Note: the PDK is modified. The flow below ran on ASAP7 with modified .lib files, in which the cells' delays, pin capacitances and power were randomly rescaled. The results are therefore not those of the original ASAP7. The other PDK files (.lef, .gds, wire RC) are unchanged.

## src/rtl/mux_4to1_pkg.sv

```systemverilog
// Load-format selector codes shared by the load-data mux and the data-memory load path.
// Codes 3, 6 and 7 are unassigned and decode as invalid.
package mux_4to1_pkg;

    typedef logic [2:0] sel_t;

    localparam sel_t SEL_SBYTE = 3'd0;
    localparam sel_t SEL_SHALF = 3'd1;
    localparam sel_t SEL_WORD  = 3'd2;
    localparam sel_t SEL_UBYTE = 3'd4;
    localparam sel_t SEL_UHALF = 3'd5;

endpackage

```

## src/rtl/mux_4to1_if.sv

```systemverilog
// Selector, pre-extended load data and registered result of the load-data mux.
interface mux_4to1_if #(
    parameter int WIDTH = 32
);
    import mux_4to1_pkg::*;

    sel_t             selector;
    logic [WIDTH-1:0] S8;
    logic [WIDTH-1:0] S16;
    logic [WIDTH-1:0] W;
    logic [WIDTH-1:0] U8;
    logic [WIDTH-1:0] U16;
    logic [WIDTH-1:0] out;
    logic             err;

    modport master (
        output selector, S8, S16, W, U8, U16,
        input  out, err
    );

    modport slave (
        input  selector, S8, S16, W, U8, U16,
        output out, err
    );

endinterface

```

## src/rtl/mux_4to1.sv

```systemverilog
// Load-data mux: picks one pre-extended load word by format code, flags unassigned codes.
// Latency: one cycle, selector/data sampled on rising CLK, out/err registered.
// Backpressure: none; a new selector and data set is accepted every cycle.
module mux_4to1
    import mux_4to1_pkg::*;
#(
    parameter int WIDTH = 32
) (
    input  logic         CLK,
    input  logic         RST_N,
    mux_4to1_if.slave    bus
);

    logic [WIDTH-1:0] sel_dat;
    logic             sel_err;
    logic [WIDTH-1:0] out_q;
    logic             err_q;

    // Only the chosen input reaches sel_dat, so unknowns on the others stay out of the register.
    always_comb begin
        sel_dat = '0;
        sel_err = 1'b0;
        case (bus.selector)
            SEL_SBYTE: sel_dat = bus.S8;
            SEL_SHALF: sel_dat = bus.S16;
            SEL_WORD:  sel_dat = bus.W;
            SEL_UBYTE: sel_dat = bus.U8;
            SEL_UHALF: sel_dat = bus.U16;
            default:   sel_err = 1'b1;
        endcase
    end

    always_ff @(posedge CLK or negedge RST_N) begin
        if (!RST_N) begin
            out_q <= '0;
            err_q <= 1'b0;
        end else begin
            out_q <= sel_dat;
            err_q <= sel_err;
        end
    end

    assign bus.out = out_q;
    assign bus.err = err_q;

endmodule

```

## src/flat_wrapper.sv

```systemverilog
// flat-port wrapper written by rule: the top's interface ports become plain ports
module mux_4to1_flat import mux_4to1_pkg::*;
#(
    parameter int WIDTH = 32
)
  (CLK, RST_N, bus_selector, bus_S8, bus_S16, bus_W, bus_U8, bus_U16, bus_out, bus_err);
  mux_4to1_if #(.WIDTH(WIDTH)) bus_i ();
  input  logic CLK;
  input  logic RST_N;
  input wire logic [$bits(bus_i.selector)-1:0] bus_selector;
  input wire logic [$bits(bus_i.S8)-1:0] bus_S8;
  input wire logic [$bits(bus_i.S16)-1:0] bus_S16;
  input wire logic [$bits(bus_i.W)-1:0] bus_W;
  input wire logic [$bits(bus_i.U8)-1:0] bus_U8;
  input wire logic [$bits(bus_i.U16)-1:0] bus_U16;
  output wire logic [$bits(bus_i.out)-1:0] bus_out;
  output wire logic [$bits(bus_i.err)-1:0] bus_err;
  assign bus_i.selector = bus_selector;
  assign bus_i.S8 = bus_S8;
  assign bus_i.S16 = bus_S16;
  assign bus_i.W = bus_W;
  assign bus_i.U8 = bus_U8;
  assign bus_i.U16 = bus_U16;
  assign bus_out = bus_i.out;
  assign bus_err = bus_i.err;
  mux_4to1 #(.WIDTH(WIDTH)) u_core (.CLK(CLK), .RST_N(RST_N), .bus(bus_i));
endmodule
```

## config.mk

```make
export PLATFORM = asap7
export DESIGN_NAME = mux_4to1_flat
export DESIGN_NICKNAME = d
export VERILOG_FILES = /design/src/rtl/mux_4to1_pkg.sv /design/src/rtl/mux_4to1_if.sv /design/src/rtl/mux_4to1.sv /design/src/flat_wrapper.sv
export SDC_FILE = /design/constraint.sdc
export NUM_CORES = 1
export LEC_CHECK = 0
export ABC_AREA = 0
export ABC_CLOCK_PERIOD_IN_PS = 170
export BC_NLDM_LIB_FILES = /design/modified/asap7sc7p5t_AO_RVT_FF_nldm_211120.lib /design/modified/asap7sc7p5t_INVBUF_RVT_FF_nldm_220122.lib /design/modified/asap7sc7p5t_OA_RVT_FF_nldm_211120.lib /design/modified/asap7sc7p5t_SIMPLE_RVT_FF_nldm_211120.lib /design/modified/asap7sc7p5t_SEQ_RVT_FF_nldm_220123.lib
export BUFFER_PORTS_ARGS = -buffer_cell BUFx3_ASAP7_75t_R
export CAP_MARGIN = 20
export CORE_AREA = 1 1 10.2 10.4
export CORNER = BC
export DETAILED_ROUTE_END_ITERATION = 8
export DIE_AREA = 0 0 11.2 11.4
export HOLD_SLACK_MARGIN = 6.0
export PLACE_DENSITY = 0.77
export RECOVER_POWER = 25
export SETUP_SLACK_MARGIN = 2.0
export SLEW_MARGIN = 0
export SYNTH_ARGS = -nofsm -noshare
export SYNTH_HDL_FRONTEND = slang
export SYNTH_SLANG_ARGS = --single-unit
```

## constraint.sdc

```tcl
# times in ps, capacitances in fF
create_clock -name CLK -period 170 [get_ports CLK]
set_clock_uncertainty 5 [all_clocks]
set_input_delay 8.5 -clock CLK [delete_from_list [all_inputs] [get_ports CLK]]
set_output_delay 8.5 -clock CLK [all_outputs]
set_load 5 [all_outputs]
```

## asap7_excerpts/config.mk

```make
# From asap7/config.mk (excerpt)
# The design's config.mk overrides what is set with ?=.
export DONT_USE_CELLS          = *x1p*_ASAP7* *xp*_ASAP7*
export DONT_USE_CELLS          += SDF* ICG*
export IO_PLACER_H             ?= M4
export IO_PLACER_V             ?= M5
export MIN_ROUTING_LAYER       ?= M2
export MIN_CLK_ROUTING_LAYER   ?= M4
export MAX_ROUTING_LAYER       ?= M7
```

## asap7_excerpts/tech.lef

```lef
# From asap7/lef/asap7_tech_1x_201209.lef (excerpt)
LAYER M2
  TYPE ROUTING ;
  DIRECTION HORIZONTAL ;
  WIDTH 0.018 ;
  PITCH 0.045 0.036 ;
END M2
LAYER M3
  TYPE ROUTING ;
  DIRECTION VERTICAL ;
  PITCH 0.036 ;
  WIDTH 0.018 ;
END M3
LAYER M4
  TYPE ROUTING ;
  DIRECTION HORIZONTAL ;
  PITCH 0.048 ;
  WIDTH 0.024 ;
END M4
LAYER M5
  TYPE ROUTING ;
  DIRECTION VERTICAL ;
  PITCH 0.048 ;
  WIDTH 0.024 ;
END M5
LAYER M6
  TYPE ROUTING ;
  DIRECTION HORIZONTAL ;
  PITCH 0.064 ;
  WIDTH 0.032 ;
END M6
LAYER M7
  TYPE ROUTING ;
  DIRECTION VERTICAL ;
  PITCH 0.064 ;
  WIDTH 0.032 ;
  TYPE ROUTING ;
  DIRECTION VERTICAL ;
END M7
# From asap7/lef/asap7sc7p5t_28_R_1x_220121a.lef (excerpt)
SITE asap7sc7p5t
  CLASS CORE ;
  SIZE 0.054 BY 0.270 ;
END asap7sc7p5t
```

## asap7_excerpts/setRC.tcl

```tcl
# From asap7/setRC.tcl (excerpt)
# Resistance in kohm and capacitance in fF, per um of wire. Final timing uses extracted values instead.
set_layer_rc -layer M2 -resistance 4.62311E-02 -capacitance 1.84542E-01
set_layer_rc -layer M3 -resistance 3.63251E-02 -capacitance 1.53955E-01
set_layer_rc -layer M4 -resistance 2.03083E-02 -capacitance 1.89434E-01
set_layer_rc -layer M5 -resistance 1.93005E-02 -capacitance 1.71593E-01
set_layer_rc -layer M6 -resistance 1.18619E-02 -capacitance 1.76146E-01
set_layer_rc -layer M7 -resistance 1.25311E-02 -capacitance 1.47030E-01
set_wire_rc -signal -resistance 3.23151E-02 -capacitance 1.73323E-01
set_wire_rc -clock -resistance 5.13971E-02 -capacitance 1.44549E-01
```

## asap7_excerpts/modified/cells.lib

```liberty
/* modified .lib (not the original values) */
/* An excerpt, not the whole library; the values are the modified ones that the flow read. Cells:
   for some kinds of gate, the type with the most total area after synthesis (run 1). It also covers
   part of the worst setup path after layout (run 1). Delay tables are given for some arcs of that
   path, cut to the rows and columns near its slews and loads. Where several tables fit an arc's
   edges, the slowest sets its delay; tables that set no delay on this path are left out. Further
   tables are examples, with their first few index points only. All files have the units and
   conditions of the first. Other cells, attributes and tables are omitted. */
/* /design/modified/asap7sc7p5t_AO_RVT_FF_nldm_211120.lib (modified) */
library (asap7sc7p5t_AO_RVT_FF_nldm_211120) {
  delay_model : table_lookup;
  capacitive_load_unit (1,ff);
  leakage_power_unit : "1pW";
  time_unit : "1ps";
  voltage_unit : "1V";
  nom_voltage : 0.77;
  lu_table_template (delay_template_7x7_x1) {
    variable_1 : input_net_transition;
    variable_2 : total_output_net_capacitance;
  }
  power_lut_template (power_template_7x7_x1) {
    variable_1 : input_transition_time;
    variable_2 : total_output_net_capacitance;
  }
  cell (AO21x1_ASAP7_75t_R) {
    area : 0.08748;
    leakage_power () {
      value : 52.4897;
    }
    pin (Y) {
      direction : output;
      function : "(A1 * A2) + (B)";
      max_capacitance : 46.08;
      timing () {
        related_pin : "A2";
        timing_sense : positive_unate;
        timing_type : combinational;
        cell_fall (delay_template_7x7_x1) {
          index_1 ("5, 10");
          index_2 ("0.72, 1.44, 2.88");
          values ( \
            "14.3317, 16.6326, 20.6332", \
            "15.7885, 18.0805, 22.0685" \
          );
        }
      }
      internal_power () {
        related_pin : "B";
        when : "(!A1 * !A2)";
        rise_power (power_template_7x7_x1) {
          index_1 ("5, 10");
          index_2 ("0.72, 1.44");
          values ( \
            "0.0921766, 0.096513", \
            "0.0877507, 0.091319" \
          );
        }
      }
    }
    pin (A1) {
      direction : input;
      capacitance : 0.651008;
    }
    pin (A2) {
      direction : input;
      capacitance : 0.665882;
    }
    pin (B) {
      direction : input;
      capacitance : 0.666186;
    }
  }
  cell (AO222x2_ASAP7_75t_R) {
    area : 0.17496;
    pin (Y) {
      direction : output;
      function : "(A1 * A2) + (B1 * B2) + (C1 * C2)";
      max_capacitance : 92.16;
      timing () {
        related_pin : "C2";
        timing_sense : positive_unate;
        timing_type : combinational;
        when : "(A1 * !A2 * B1 * !B2 * C1)";
        cell_fall (delay_template_7x7_x1) {
          index_1 ("5, 10");
          index_2 ("1.44, 2.88");
          values ( \
            "30.7498, 34.086", \
            "32.0946, 35.4276" \
          );
        }
      }
    }
    pin (A1) {
      direction : input;
      capacitance : 0.642609;
    }
    pin (A2) {
      direction : input;
      capacitance : 0.606769;
    }
    pin (B1) {
      direction : input;
      capacitance : 0.638582;
    }
    pin (B2) {
      direction : input;
      capacitance : 0.589849;
    }
    pin (C1) {
      direction : input;
      capacitance : 0.684981;
    }
    pin (C2) {
      direction : input;
      capacitance : 0.639821;
    }
  }
}
/* /design/modified/asap7sc7p5t_INVBUF_RVT_FF_nldm_220122.lib (modified) */
library (asap7sc7p5t_INVBUF_RVT_FF_nldm_211120) {
  lu_table_template (delay_template_7x7_x1) {
    variable_1 : input_net_transition;
    variable_2 : total_output_net_capacitance;
  }
  cell (BUFx2_ASAP7_75t_R) {
    area : 0.0729;
    leakage_power () {
      value : 68.7131;
    }
    pin (Y) {
      direction : output;
      function : "A";
      max_capacitance : 92.16;
      timing () {
        related_pin : "A";
        timing_sense : positive_unate;
        timing_type : combinational;
        cell_fall (delay_template_7x7_x1) {
          index_1 ("10, 20");
          index_2 ("1.44, 2.88");
          values ( \
            "10.5231, 12.0716", \
            "12.711, 14.2656" \
          );
        }
      }
    }
    pin (A) {
      direction : input;
      capacitance : 0.421241;
    }
  }
  cell (BUFx3_ASAP7_75t_R) {
    area : 0.08748;
    pin (Y) {
      direction : output;
      function : "A";
      max_capacitance : 92.16;
      timing () {
        related_pin : "A";
        timing_sense : positive_unate;
        timing_type : combinational;
        cell_fall (delay_template_7x7_x1) {
          index_1 ("20, 40");
          index_2 ("5.76, 11.52, 23.04");
          values ( \
            "14.8372, 18.2059, 24.5637", \
            "18.22, 21.655, 28.043" \
          );
        }
      }
    }
    pin (A) {
      direction : input;
      capacitance : 0.506264;
    }
  }
  cell (INVx1_ASAP7_75t_R) {
    area : 0.04374;
    leakage_power () {
      value : 35.2255;
    }
    pin (Y) {
      direction : output;
      function : "!A";
      max_capacitance : 46.08;
    }
    pin (A) {
      direction : input;
      capacitance : 0.663205;
    }
  }
  cell (INVx2_ASAP7_75t_R) {
    area : 0.05832;
    pin (Y) {
      direction : output;
      function : "!A";
      max_capacitance : 92.16;
      timing () {
        related_pin : "A";
        timing_sense : negative_unate;
        timing_type : combinational;
        cell_fall (delay_template_7x7_x1) {
          index_1 ("10, 20, 40");
          index_2 ("11.52, 23.04");
          values ( \
            "13.5996, 23.7053", \
            "15.9678, 26.1156", \
            "20.5082, 31.0484" \
          );
        }
      }
    }
    pin (A) {
      direction : input;
      capacitance : 1.28084;
    }
  }
}
/* /design/modified/asap7sc7p5t_SIMPLE_RVT_FF_nldm_211120.lib (modified) */
library (asap7sc7p5t_SIMPLE_RVT_FF_nldm_250407) {
  lu_table_template (delay_template_7x7) {
    variable_1 : input_net_transition;
    variable_2 : total_output_net_capacitance;
  }
  power_lut_template (power_template_7x7) {
    variable_1 : input_transition_time;
    variable_2 : total_output_net_capacitance;
  }
  cell (AND3x1_ASAP7_75t_R) {
    area : 0.08748;
    cell_leakage_power : 45.7824;
    leakage_power () {
      value : 45.7824;
    }
    pin (Y) {
      direction : output;
      function : "(A * B * C)";
      max_capacitance : 46.08;
      timing () {
        related_pin : "A";
        timing_sense : positive_unate;
        timing_type : combinational;
        cell_rise (delay_template_7x7) {
          index_1 ("5, 10, 20");
          index_2 ("0.72, 1.44");
          values ( \
            "15.7137, 18.2676", \
            "16.9664, 19.5061", \
            "19.4497, 22.0027" \
          );
        }
      }
      internal_power () {
        related_pin : "C";
        rise_power (power_template_7x7) {
          index_1 ("5, 10");
          index_2 ("0.72, 1.44, 2.88");
          values ( \
            "0.206411, 0.212017, 0.218781", \
            "0.200325, 0.20587, 0.212655" \
          );
        }
      }
    }
    pin (A) {
      direction : input;
      capacitance : 0.666388;
    }
    pin (B) {
      direction : input;
      capacitance : 0.624696;
    }
    pin (C) {
      direction : input;
      capacitance : 0.658325;
    }
  }
  cell (NOR2x1_ASAP7_75t_R) {
    area : 0.08748;
    cell_leakage_power : 30.7348;
    leakage_power () {
      value : 30.7348;
    }
    pin (Y) {
      direction : output;
      function : "(!A * !B)";
      max_capacitance : 46.08;
      timing () {
        related_pin : "A";
        timing_sense : negative_unate;
        timing_type : combinational;
        cell_rise (delay_template_7x7) {
          index_1 ("5, 10");
          index_2 ("0.72, 1.44, 2.88");
          values ( \
            "6.0407, 7.72253, 11.012", \
            "7.12574, 8.86125, 12.1671" \
          );
        }
      }
    }
    pin (A) {
      direction : input;
      capacitance : 1.08944;
    }
    pin (B) {
      direction : input;
      capacitance : 1.10419;
    }
  }
  cell (TIEHIx1_ASAP7_75t_R) {
    area : 0.04374;
    cell_leakage_power : 1.01187;
    leakage_power () {
      value : 1.01187;
    }
    pin (H) {
      direction : output;
      function : "1";
    }
  }
}
/* /design/modified/asap7sc7p5t_SEQ_RVT_FF_nldm_220123.lib (modified) */
library (asap7sc7p5t_SEQ_RVT_FF_nldm_220123) {
  lu_table_template (delay_template_7x7) {
    variable_1 : input_net_transition;
    variable_2 : total_output_net_capacitance;
  }
  power_lut_template (passive_power_template_7x1) {
    variable_1 : input_transition_time;
  }
  cell (DFFASRHQNx1_ASAP7_75t_R) {
    area : 0.37908;
    leakage_power () {
      value : 152.537;
    }
    pin (QN) {
      direction : output;
      function : "IQN";
      max_capacitance : 46.08;
      timing () {
        related_pin : "CLK";
        timing_sense : non_unate;
        timing_type : rising_edge;
        cell_rise (delay_template_7x7) {
          index_1 ("5, 10, 20");
          index_2 ("0.72, 1.44");
          values ( \
            "32.8801, 36.0235", \
            "34.2285, 37.3809", \
            "36.6385, 39.7912" \
          );
        }
      }
    }
    pin (CLK) {
      direction : input;
      capacitance : 0.452837;
      internal_power () {
        when : "(!D * !RESETN * !SETN * !QN)";
        rise_power (passive_power_template_7x1) {
          index_1 ("5, 10");
          values ( \
            "0.18732, 0.18461" \
          );
        }
      }
    }
    pin (D) {
      direction : input;
      capacitance : 0.561086;
    }
    pin (RESETN) {
      direction : input;
      capacitance : 0.722618;
    }
    pin (SETN) {
      direction : input;
      capacitance : 1.04801;
    }
    ff (IQN,IQNN) {
      clear : "!SETN";
      clocked_on : "CLK";
      next_state : "!D";
      preset : "!RESETN";
    }
  }
}
```

(results with the modified .lib)
; ---- Yosys cells after proc, flatten, opt, wreduce, memory -nomap -nowiden
; Index checks and enable logic that the tools add are counted.
[classes]
eq_ne = 4
muxes = 2
reduce_logical = 2
[ops]
columns = op, n
row1 = one-hot mux 32 bit (5 select lines), 1
row2 = == test 3 bit (second input constant), 2
row3 = OR reduction 5 bit, 1
row4 = == test 3 x 1 -> 1 bit (second input constant), 1
row5 = == test 3 x 2 -> 1 bit (second input constant), 1
row6 = logical NOT 3 bit, 1
row7 = two-way mux 1 bit, 1
[totals]
regBits = 33
word_cells = 10

; ---- Logic depth before layout (Yosys ltp)
; Gate-level depths: netlist (run 1).
[logic_depth]
word_depth = 3
depth_mapped = 5
mapped_depth_nobuf = 4

; ---- Worst setup path after synthesis (run 1)
; Ideal clock, no wire load.
[synth_path]
path_type = input to register
from = input bus_selector[1]
to = register u_core.out_q[12] (netlist: u_core.bus.out[12])
required_ps = 159.6
setup_slack_ps = 67.6
arrival_ps = 92.1
stages = 5
cell_sequence = BUFx3 BUFx2 AND3x1 AO21x1 AO222x2
[synth_between]
elab_chain_len = 2
[synth_rtl]
columns = element, line
row1 = start: declaration, flat_wrapper.sv:10  ; input wire logic [$bits(bus_i.selector)-1:0] bus_selector;
row2 = == test 3 bit (tied with other cells), mux_4to1.sv:23  ; case (bus.selector)
row3 = one-hot mux 32 bit (5 select lines) *, mux_4to1.sv:23
row4 = net u_core.sel_dat[12], mux_4to1.sv:14  ; logic [WIDTH-1:0] sel_dat;
row5 = end signal: assignment, mux_4to1.sv:38  ; out_q <= sel_dat;
row6 = end: declaration, mux_4to1.sv:16  ; logic [WIDTH-1:0] out_q;
; The timed path passes the listed nets; every way through them passes the cells marked *.

; ---- Worst setup path after layout (run 1)
[layout_path]
from = input bus_selector[2]
to = register u_core.out_q[12] (netlist: u_core.bus.out[12])
; The elaborated chain is that of the path after synthesis.

; ---- Cells and area after synthesis (run 1), for the excerpt's cell types
[synth_cell_usage]
columns = cell_type, n, total_area_um2
row1 = DFFASRHQNx1, 33, 12.510
row2 = AO21x1, 36, 3.149
row3 = AO222x2, 18, 3.149
row4 = AND3x1, 20, 1.750
row5 = INVx1, 34, 1.487
row6 = BUFx2, 16, 1.166
row7 = BUFx3, 2, 0.175
row8 = NOR2x1, 2, 0.175
row9 = INVx2, 1, 0.058
row10 = TIEHIx1, 1, 0.044
row11 = types not in the excerpt (8), 70, 8.763
row12 = all cells, 233, 32.426

; ---- Cell delays on the worst setup path of the routed design (run 1)
; Loads are pin plus wire capacitance. Wire resistance can move a delay away from a plain table lookup.
[layout_path_start]
path_type = input to register
input_arrival_ps = 8.5
[layout_path_arcs]
columns = cell_type, pins, edges, wire_delay_in_ps, input_transition_ps, fanout, output_load_fF, arc_delay_ps, t_out_ps
row1 = BUFx3, A to Y, rise to rise, 0.0, 0.1, 22, 17.41, 15.9, 24.5
row2 = INVx2, A to Y, rise to fall, 1.8, 29.3, 22, 15.57, 20.6, 46.9
row3 = BUFx3, A to Y, fall to fall, 2.6, 35.8, 18, 13.41, 20.5, 70.0
row4 = AO21x1, A1 to Y, fall to fall, 2.8, 21.6, 1, 0.84, 20.5, 93.2
row5 = AO21x1, A2 to Y, fall to fall, 0.1, 8.4, 1, 0.86, 15.8, 109.1
row6 = AO222x2, C2 to Y, fall to fall, 0.1, 9.0, 1, 0.45, 29.5, 138.7
row7 = BUFx2, A to Y, fall to fall, 0.0, 10.5, 1, 0.73, 9.8, 148.6
[layout_path_end]
arrival_ps = 148.7
required_ps = 186.4
setup_slack_ps = 37.8

(results with the modified .lib)
==> results of run 1 <==
## registers in the layout, summed over array words and instances (netlist names)
register	count
u_core.bus.err	1
u_core.bus.out	32
## stage by stage
stage	hold slack, ps	cells
2_1_floorplan	-11.5	265
3_3_place_gp	6.33	512
3_5_place_dp	7.40	512
4_1_cts	2.38	625
5_1_grt	6.81	635
6_report	7.52	635
## synth_stat cells
cell type and instances:
TIEHIx1 1, INVx1 34, AO21x1 36, INVx2 1, AND3x1 20, BUFx6f 4, BUFx4f 2, DFFASRHQNx1 33
AO222x2 18, BUFx2 16, AO22x1 14, INVx3 1, AND2x4 2, AO221x1 14, AND2x2 19, NOR2x1 2
BUFx3 2, AO33x2 14
## routing by layer
layer | vias to the layer above | GRT usage [%] | wire, um
M7 | - | 0 | 0
M3 | 417 | 23.0 | 570
M5 | 0 | 7.58 | 133
M4 | 133 | 4.60 | 163
M1 | 1524 | - | -
M2 | 1908 | 22.2 | 349
M6 | 0 | 0 | 0
## kinds of logic after synthesis
logic type	Yosys count	share of synthesized area, %
flops	33	38.6
compound gates	96	37.7
simple gates	43	12.0
buf+inv	60	11.6
other cells	1	0.135
## critical path: cells and delay by family
family	cells	cell delay (ps)
buffers and inverters	4	67
AO/OA/AOI/OAI	3	66
## power breakdown
group | switching, mW | internal (mW)
Combinational | 0.170 | 0.195
Clock | 0.0966 | 0.0352
Sequential | 0.00852 | 0.138
Total | 0.275 | 0.368
## cell type report
class,count,share of cell area (%)
multi-input combinational,139,26.7
tie,33,2.39
clock inverter,3,0.338
inverter,36,2.68
tap,68,3.29
timing repair buffer,318,43.3
sequential,33,20.7
clock buffer,5,0.604
## placed cells by master (no fill, tap or decap), types with 14 or more instances in the layout
cell type / instances
INVx1: 34
AO222x2: 18
AO221x1: 14
BUFx2: 121
DFFASRHQNx1: 33
AO22x1: 14
BUFx3: 202
TIEHIx1: 33
AO21x1: 36
AND3x1: 20
AND2x2: 19
AO33x2: 14
## path summary, 6_finish.rpt
check                           startpoint                            to  slack (ps)
min                                  RST_N  u_core.bus.out[23]$_DFF_PN0_           8
max                        bus_selector[2]  u_core.bus.out[12]$_DFF_PN0_          38
max in group asynchronous            RST_N  u_core.bus.out[30]$_DFF_PN0_         135
min in group CLK               bus_U16[29]  u_core.bus.out[29]$_DFF_PN0_           8
==> impl_metrics.csv, run 1 <==
group,metric,value,unit
sta,fin_ws,37.8,ps
layout,antennaDiodeCount,0,
logic_synthesis,synth.area.top_cells,"DFFASRHQNx1 (39%), AO21x1 (9.7%), AO222x2 (9.7%), AO221x1 (6.3%), AO33x2 (6.3%)",
place,hpwl,909,um
routing,ant_nets,0,
layout,fin_util,72.0,%
routing,viasPerCell,6.27,
clock_network,clockRootBuffer,"BUFx2",
clock_network,cts-resized-gates,0,
sta,min_period_over_period,77.8,%
pwr,leakage,24.9,nW
critical_path,crit_fanout,22,
clock_network,cts_sinks,33,
clock_network,postCtsSetupRepairBufs,0,
place,gp_congestion,0.561,
sta,drv_slew,0,
critical_path,required,186,ps
grt,grt_pass1_vias,4039,
hold_path,min_path_type,"in2async",
logic_synthesis,ys_ff_latch,33,
die,fp.dieArea,128,um2
critical_path,slowest_delay,30,ps
pwr,power_density,10700,nW/um2
sta,finalHoldViolCount,0,
clock_network,cts_buffer_depth,2,
layout,fillCellCount,449,
routing,dr.pass1.iters,4,
place,dp_slack,23.4,ps
pwr,fin_total_pwr,643,uW
layout,nets,731,
die,core,83.8,um2
layout,regArea,12.5,um2
routing,wl_per_cell,1.92,um
logic_synthesis,synth_area_leader_cell,"DFFASRHQNx1",
job,max_cap_viol_count,0,
clock_network,clkSlewWorstSetupHoldPaths,16,ps
die,die_h,11.4,um
sta,setup_violations,0,
routing,drcViolationCount,0,
place,portBuffers,197,
logic_synthesis,synth.distinct_cells,18,
critical_path,path_cells,"BUFx3, INVx2, BUFx3, AO21x1, AO21x1, AO222x2, BUFx2",
critical_path,path_class,"in2reg",
critical_path,critPathSlowestCell,"AO222x2",
logic_synthesis,avgSynthCellArea,0.139,um2
sta,max_freq,7560,MHz
grt,overflow,0,
critical_path,end_kind,"register",
pwr,peakVddDrop,3550,uV
logic_synthesis,synthDominantCellAreaShare,38.6,%
sta,rsz0062_at_grt,"no",
grt,grt_pass1_wl,1920,um
layout,final_area,60.3,um2
die,start_util,38.7,%
logic_synthesis,syn_area,32.4,um2
logic_synthesis,synth_warnings,1,
logic_synthesis,yosysSeqAreaShare,38.6,%
routing,routed-via-count,3982,
layout,multi_input_area,16.1,um2
sta,finalCriticalPeriod,132,ps
die,die_w,11.2,um
clock_network,h-tree-depth,2,
grt,grt_max_degree,34,
die,rows,34,
routing,first_iter_violations,171,
clock_network,cts_made_buffers,5,
run_status,status,"completed",
layout,syn2layout_area_growth,86.1,%
sta,fin_setup_tns,0,ps
layout,drive_above_1_share,67.2,%
sta,slew_headroom,71.5,%
logic_synthesis,syn_inst,233,
routing,wl,1220,um
critical_path,crit_path_start_kind,"input pin",
grt,grt.total_usage,11.7,%
sta,tightest_slew,91.2,ps
place,postPlaceCellArea,51.4,um2
clock_network,hold_buffers,105,
clock_network,cts_tree,"done",
critical_path,arrival,149,ps
die,ios,198,
Power figures use the tool's default switching activity.
==> run 2: changes to the inputs <==
--- a/config.mk
+++ b/config.mk
@@ -6,14 +6,14 @@
 export NUM_CORES = 1
 export LEC_CHECK = 0
 export ABC_AREA = 0
-export ABC_CLOCK_PERIOD_IN_PS = 170
+export ABC_CLOCK_PERIOD_IN_PS = 120
 export BC_NLDM_LIB_FILES = /design/modified/asap7sc7p5t_AO_RVT_FF_nldm_211120.lib /design/modified/asap7sc7p5t_INVBUF_RVT_FF_nldm_220122.lib /design/modified/asap7sc7p5t_OA_RVT_FF_nldm_211120.lib /design/modified/asap7sc7p5t_SIMPLE_RVT_FF_nldm_211120.lib /design/modified/asap7sc7p5t_SEQ_RVT_FF_nldm_220123.lib
 export BUFFER_PORTS_ARGS = -buffer_cell BUFx3_ASAP7_75t_R
 export CAP_MARGIN = 20
-export CORE_AREA = 1 1 10.2 10.4
+export CORE_AREA = 1 1 10.4 10.6
 export CORNER = BC
 export DETAILED_ROUTE_END_ITERATION = 8
-export DIE_AREA = 0 0 11.2 11.4
+export DIE_AREA = 0 0 11.4 11.6
 export HOLD_SLACK_MARGIN = 6.0
 export PLACE_DENSITY = 0.77
 export RECOVER_POWER = 25
==> constraint.sdc (replaced) <==
# times in ps, capacitances in fF
create_clock -name CLK -period 120 [get_ports CLK]
set_clock_uncertainty 5 [all_clocks]
set_input_delay 6 -clock CLK [delete_from_list [all_inputs] [get_ports CLK]]
set_output_delay 6 -clock CLK [all_outputs]
set_load 5 [all_outputs]
(results with the modified .lib)
==> run 2 against run 1 <==
Global-route usage is 0.28 points lower. Clock power is 110% higher. Flip-flop and latch count stayed put. Combinational power is 47% higher. Via count is 1.8% higher. Non-clock buffer count is 16 higher. Worst hold slack worse by 0.41 ps. First-iteration DRC count is 27% lower. Critical path type unchanged. Highest routed layer unchanged.
==> impl_metrics.csv, run 2 (same netlist as run 1, synthesis figures left out) <==
group,metric,value,unit
sta,slew_headroom,76.2,%
place,postPlaceCellArea,52.5,um2
die,core,88.3,um2
clock_network,h-tree-depth,2,
die,start_util,36.7,%
die,fp.dieArea,132,um2
sta,fin_ws,12.6,ps
place,portBuffers,197,
hold_path,min_path_cells,4,
sta,tightest_slew,76.1,ps
layout,final_common_cell,"BUFx3",
place,dp_cells,522,
die,die_h,11.6,um
grt,grt_pass1_wl,1950,um
pwr,peakVddDrop,4690,uV
grt,use_m4,3.69,%
grt,m2_usage,21.5,%
pwr,power_density,16300,nW/um2
hold_path,worstHoldStart,"bus_U16[30]",
critical_path,crit_path_start_kind,"input pin",
clock_network,cts_sinks,33,
critical_path,crit_fanout,13,
clock_network,clkSlewWorstSetupHoldPaths,17,ps
critical_path,required,137,ps
critical_path,arrival,124,ps
hold_path,min_path_type,"in2reg",
place,hpwl,947,um
routing,wl_per_cell,2.00,um
sta,setup_violations,0,
layout,drive_above_1_share,68.1,%
routing,ant_nets,0,
routing,wl,1300,um
pwr,leakage,26.1,nW
routing,drcViolationCount,0,
run_status,status,"completed",
sta,max_freq,9310,MHz
layout,nets,747,
hold_path,worstHoldEndpoint,"u_core.bus.out[30]$_DFF_PN0_",
sta,min_period_over_period,89.5,%
grt,grtUsagem3,22.8,%
grt,busiest_layer,"M3",
clock_network,cts_tree,"done",
place,gp_congestion,0.538,
grt,grt_pass1_vias,4055,
sta,drv_slew,0,
layout,final_area,62.3,um2
grt,grt.total_usage,11.4,%
layout,antennaDiodeCount,0,
routing,dr.pass1.iters,4,
layout,largest_reg_flops,32,
routing,first_iter_violations,124,
sta,finalCriticalPeriod,107,ps
clock_network,cts_buffer_depth,2,
grt,overflow,0,
layout,syn2layout_area_growth,92.2,%
critical_path,end_kind,"register",
layout,fin_cells,653,
routing,viasPerCell,6.21,
place,dp_slack,4.75,ps
layout,final_cell_mix,"BUFx3 (205), BUFx2 (129), AO21x1 (36)",
clock_network,clockRootBuffer,"BUFx2",
sta,finalHoldViolCount,0,
grt,grt_max_degree,34,
die,rows,35,
clock_network,cts_made_buffers,5,
job,max_cap_viol_count,0,
sta,fin_setup_tns,0,ps
die,ios,198,
die,die_w,11.4,um
critical_path,path_class,"in2reg",
sta,holdWs,7.11,ps
routing,routed-via-count,4053,
sta,rsz0062_at_grt,"no",
run 2: cell count changes in the layout (fill, tap and decap cells not counted):
cell     change
BUFx3        +3
BUFx16f      +1
BUFx6f       +6
BUFx2        +8
INVx2        -2
run 2: per-stage QoR:
stage          util [%]  total power [mW]
4_1_cts            69.3             0.999
2_1_floorplan         -             0.447
5_1_grt            70.6              1.05
3_3_place_gp       59.4             0.653
3_5_place_dp       59.4             0.657
6_report           70.6              1.02
run 2: worst max-delay path, cell delays in order:
cell and delay, ps:
BUFx2 7, BUFx3 10, NOR2x1 10, BUFx2 11, BUFx6f 10, AO33x2 34, AO221x1 24, BUFx2 10
run 2: layout make-up:
class | count | area, um2
Timing Repair Buffer | 334 | 27.7
Fill cell | 457 | 26.0
Multi-Input combinational cell | 139 | 16.1
Sequential cell | 33 | 12.5
Tap cell | 70 | 2.04
Inverter | 36 | 1.62
Tie cell | 33 | 1.44
Clock buffer | 7 | 0.831
Clock inverter | 1 | 0.0875
run 2: report_power, final:
group	total (mW)	switching (mW)	leakage, nW	internal, mW
sequential	0.208	0.0122	2.93	0.196
combinational	0.535	0.247	22.6	0.288
clock	0.272	0.145	0.603	0.127
total	1.02	0.404	26.1	0.611
run 2: how the worst max path moves through the flow:
stage / from / to / slack (ps)
after floorplan: bus_selector[1] / u_core.bus.out[12]$_DFF_PN0_ / 20
after global placement: bus_selector[2] / u_core.bus.out[1]$_DFF_PN0_ / 6
after detailed placement: bus_selector[2] / u_core.bus.out[9]$_DFF_PN0_ / 5
after CTS: bus_selector[0] / u_core.bus.out[13]$_DFF_PN0_ / 17
after global routing: bus_selector[0] / u_core.bus.out[13]$_DFF_PN0_ / 13
final: bus_selector[0] / u_core.bus.out[13]$_DFF_PN0_ / 13
run 2: layer usage:
metal | up-vias | wire length (um)
M1 | 1556 | -
M2 | 1983 | 388
M3 | 377 | 604
M4 | 137 | 146
M5 | 0 | 164
M6 | 0 | 0
M7 | - | 0
run 2: what timing repair did:
action | CTS | global route
endpoints found under the hold margin | 66 | 15
resized for setup | 0 | 0
hold buffers | 107 | 16
setup buffers | 0 | 0
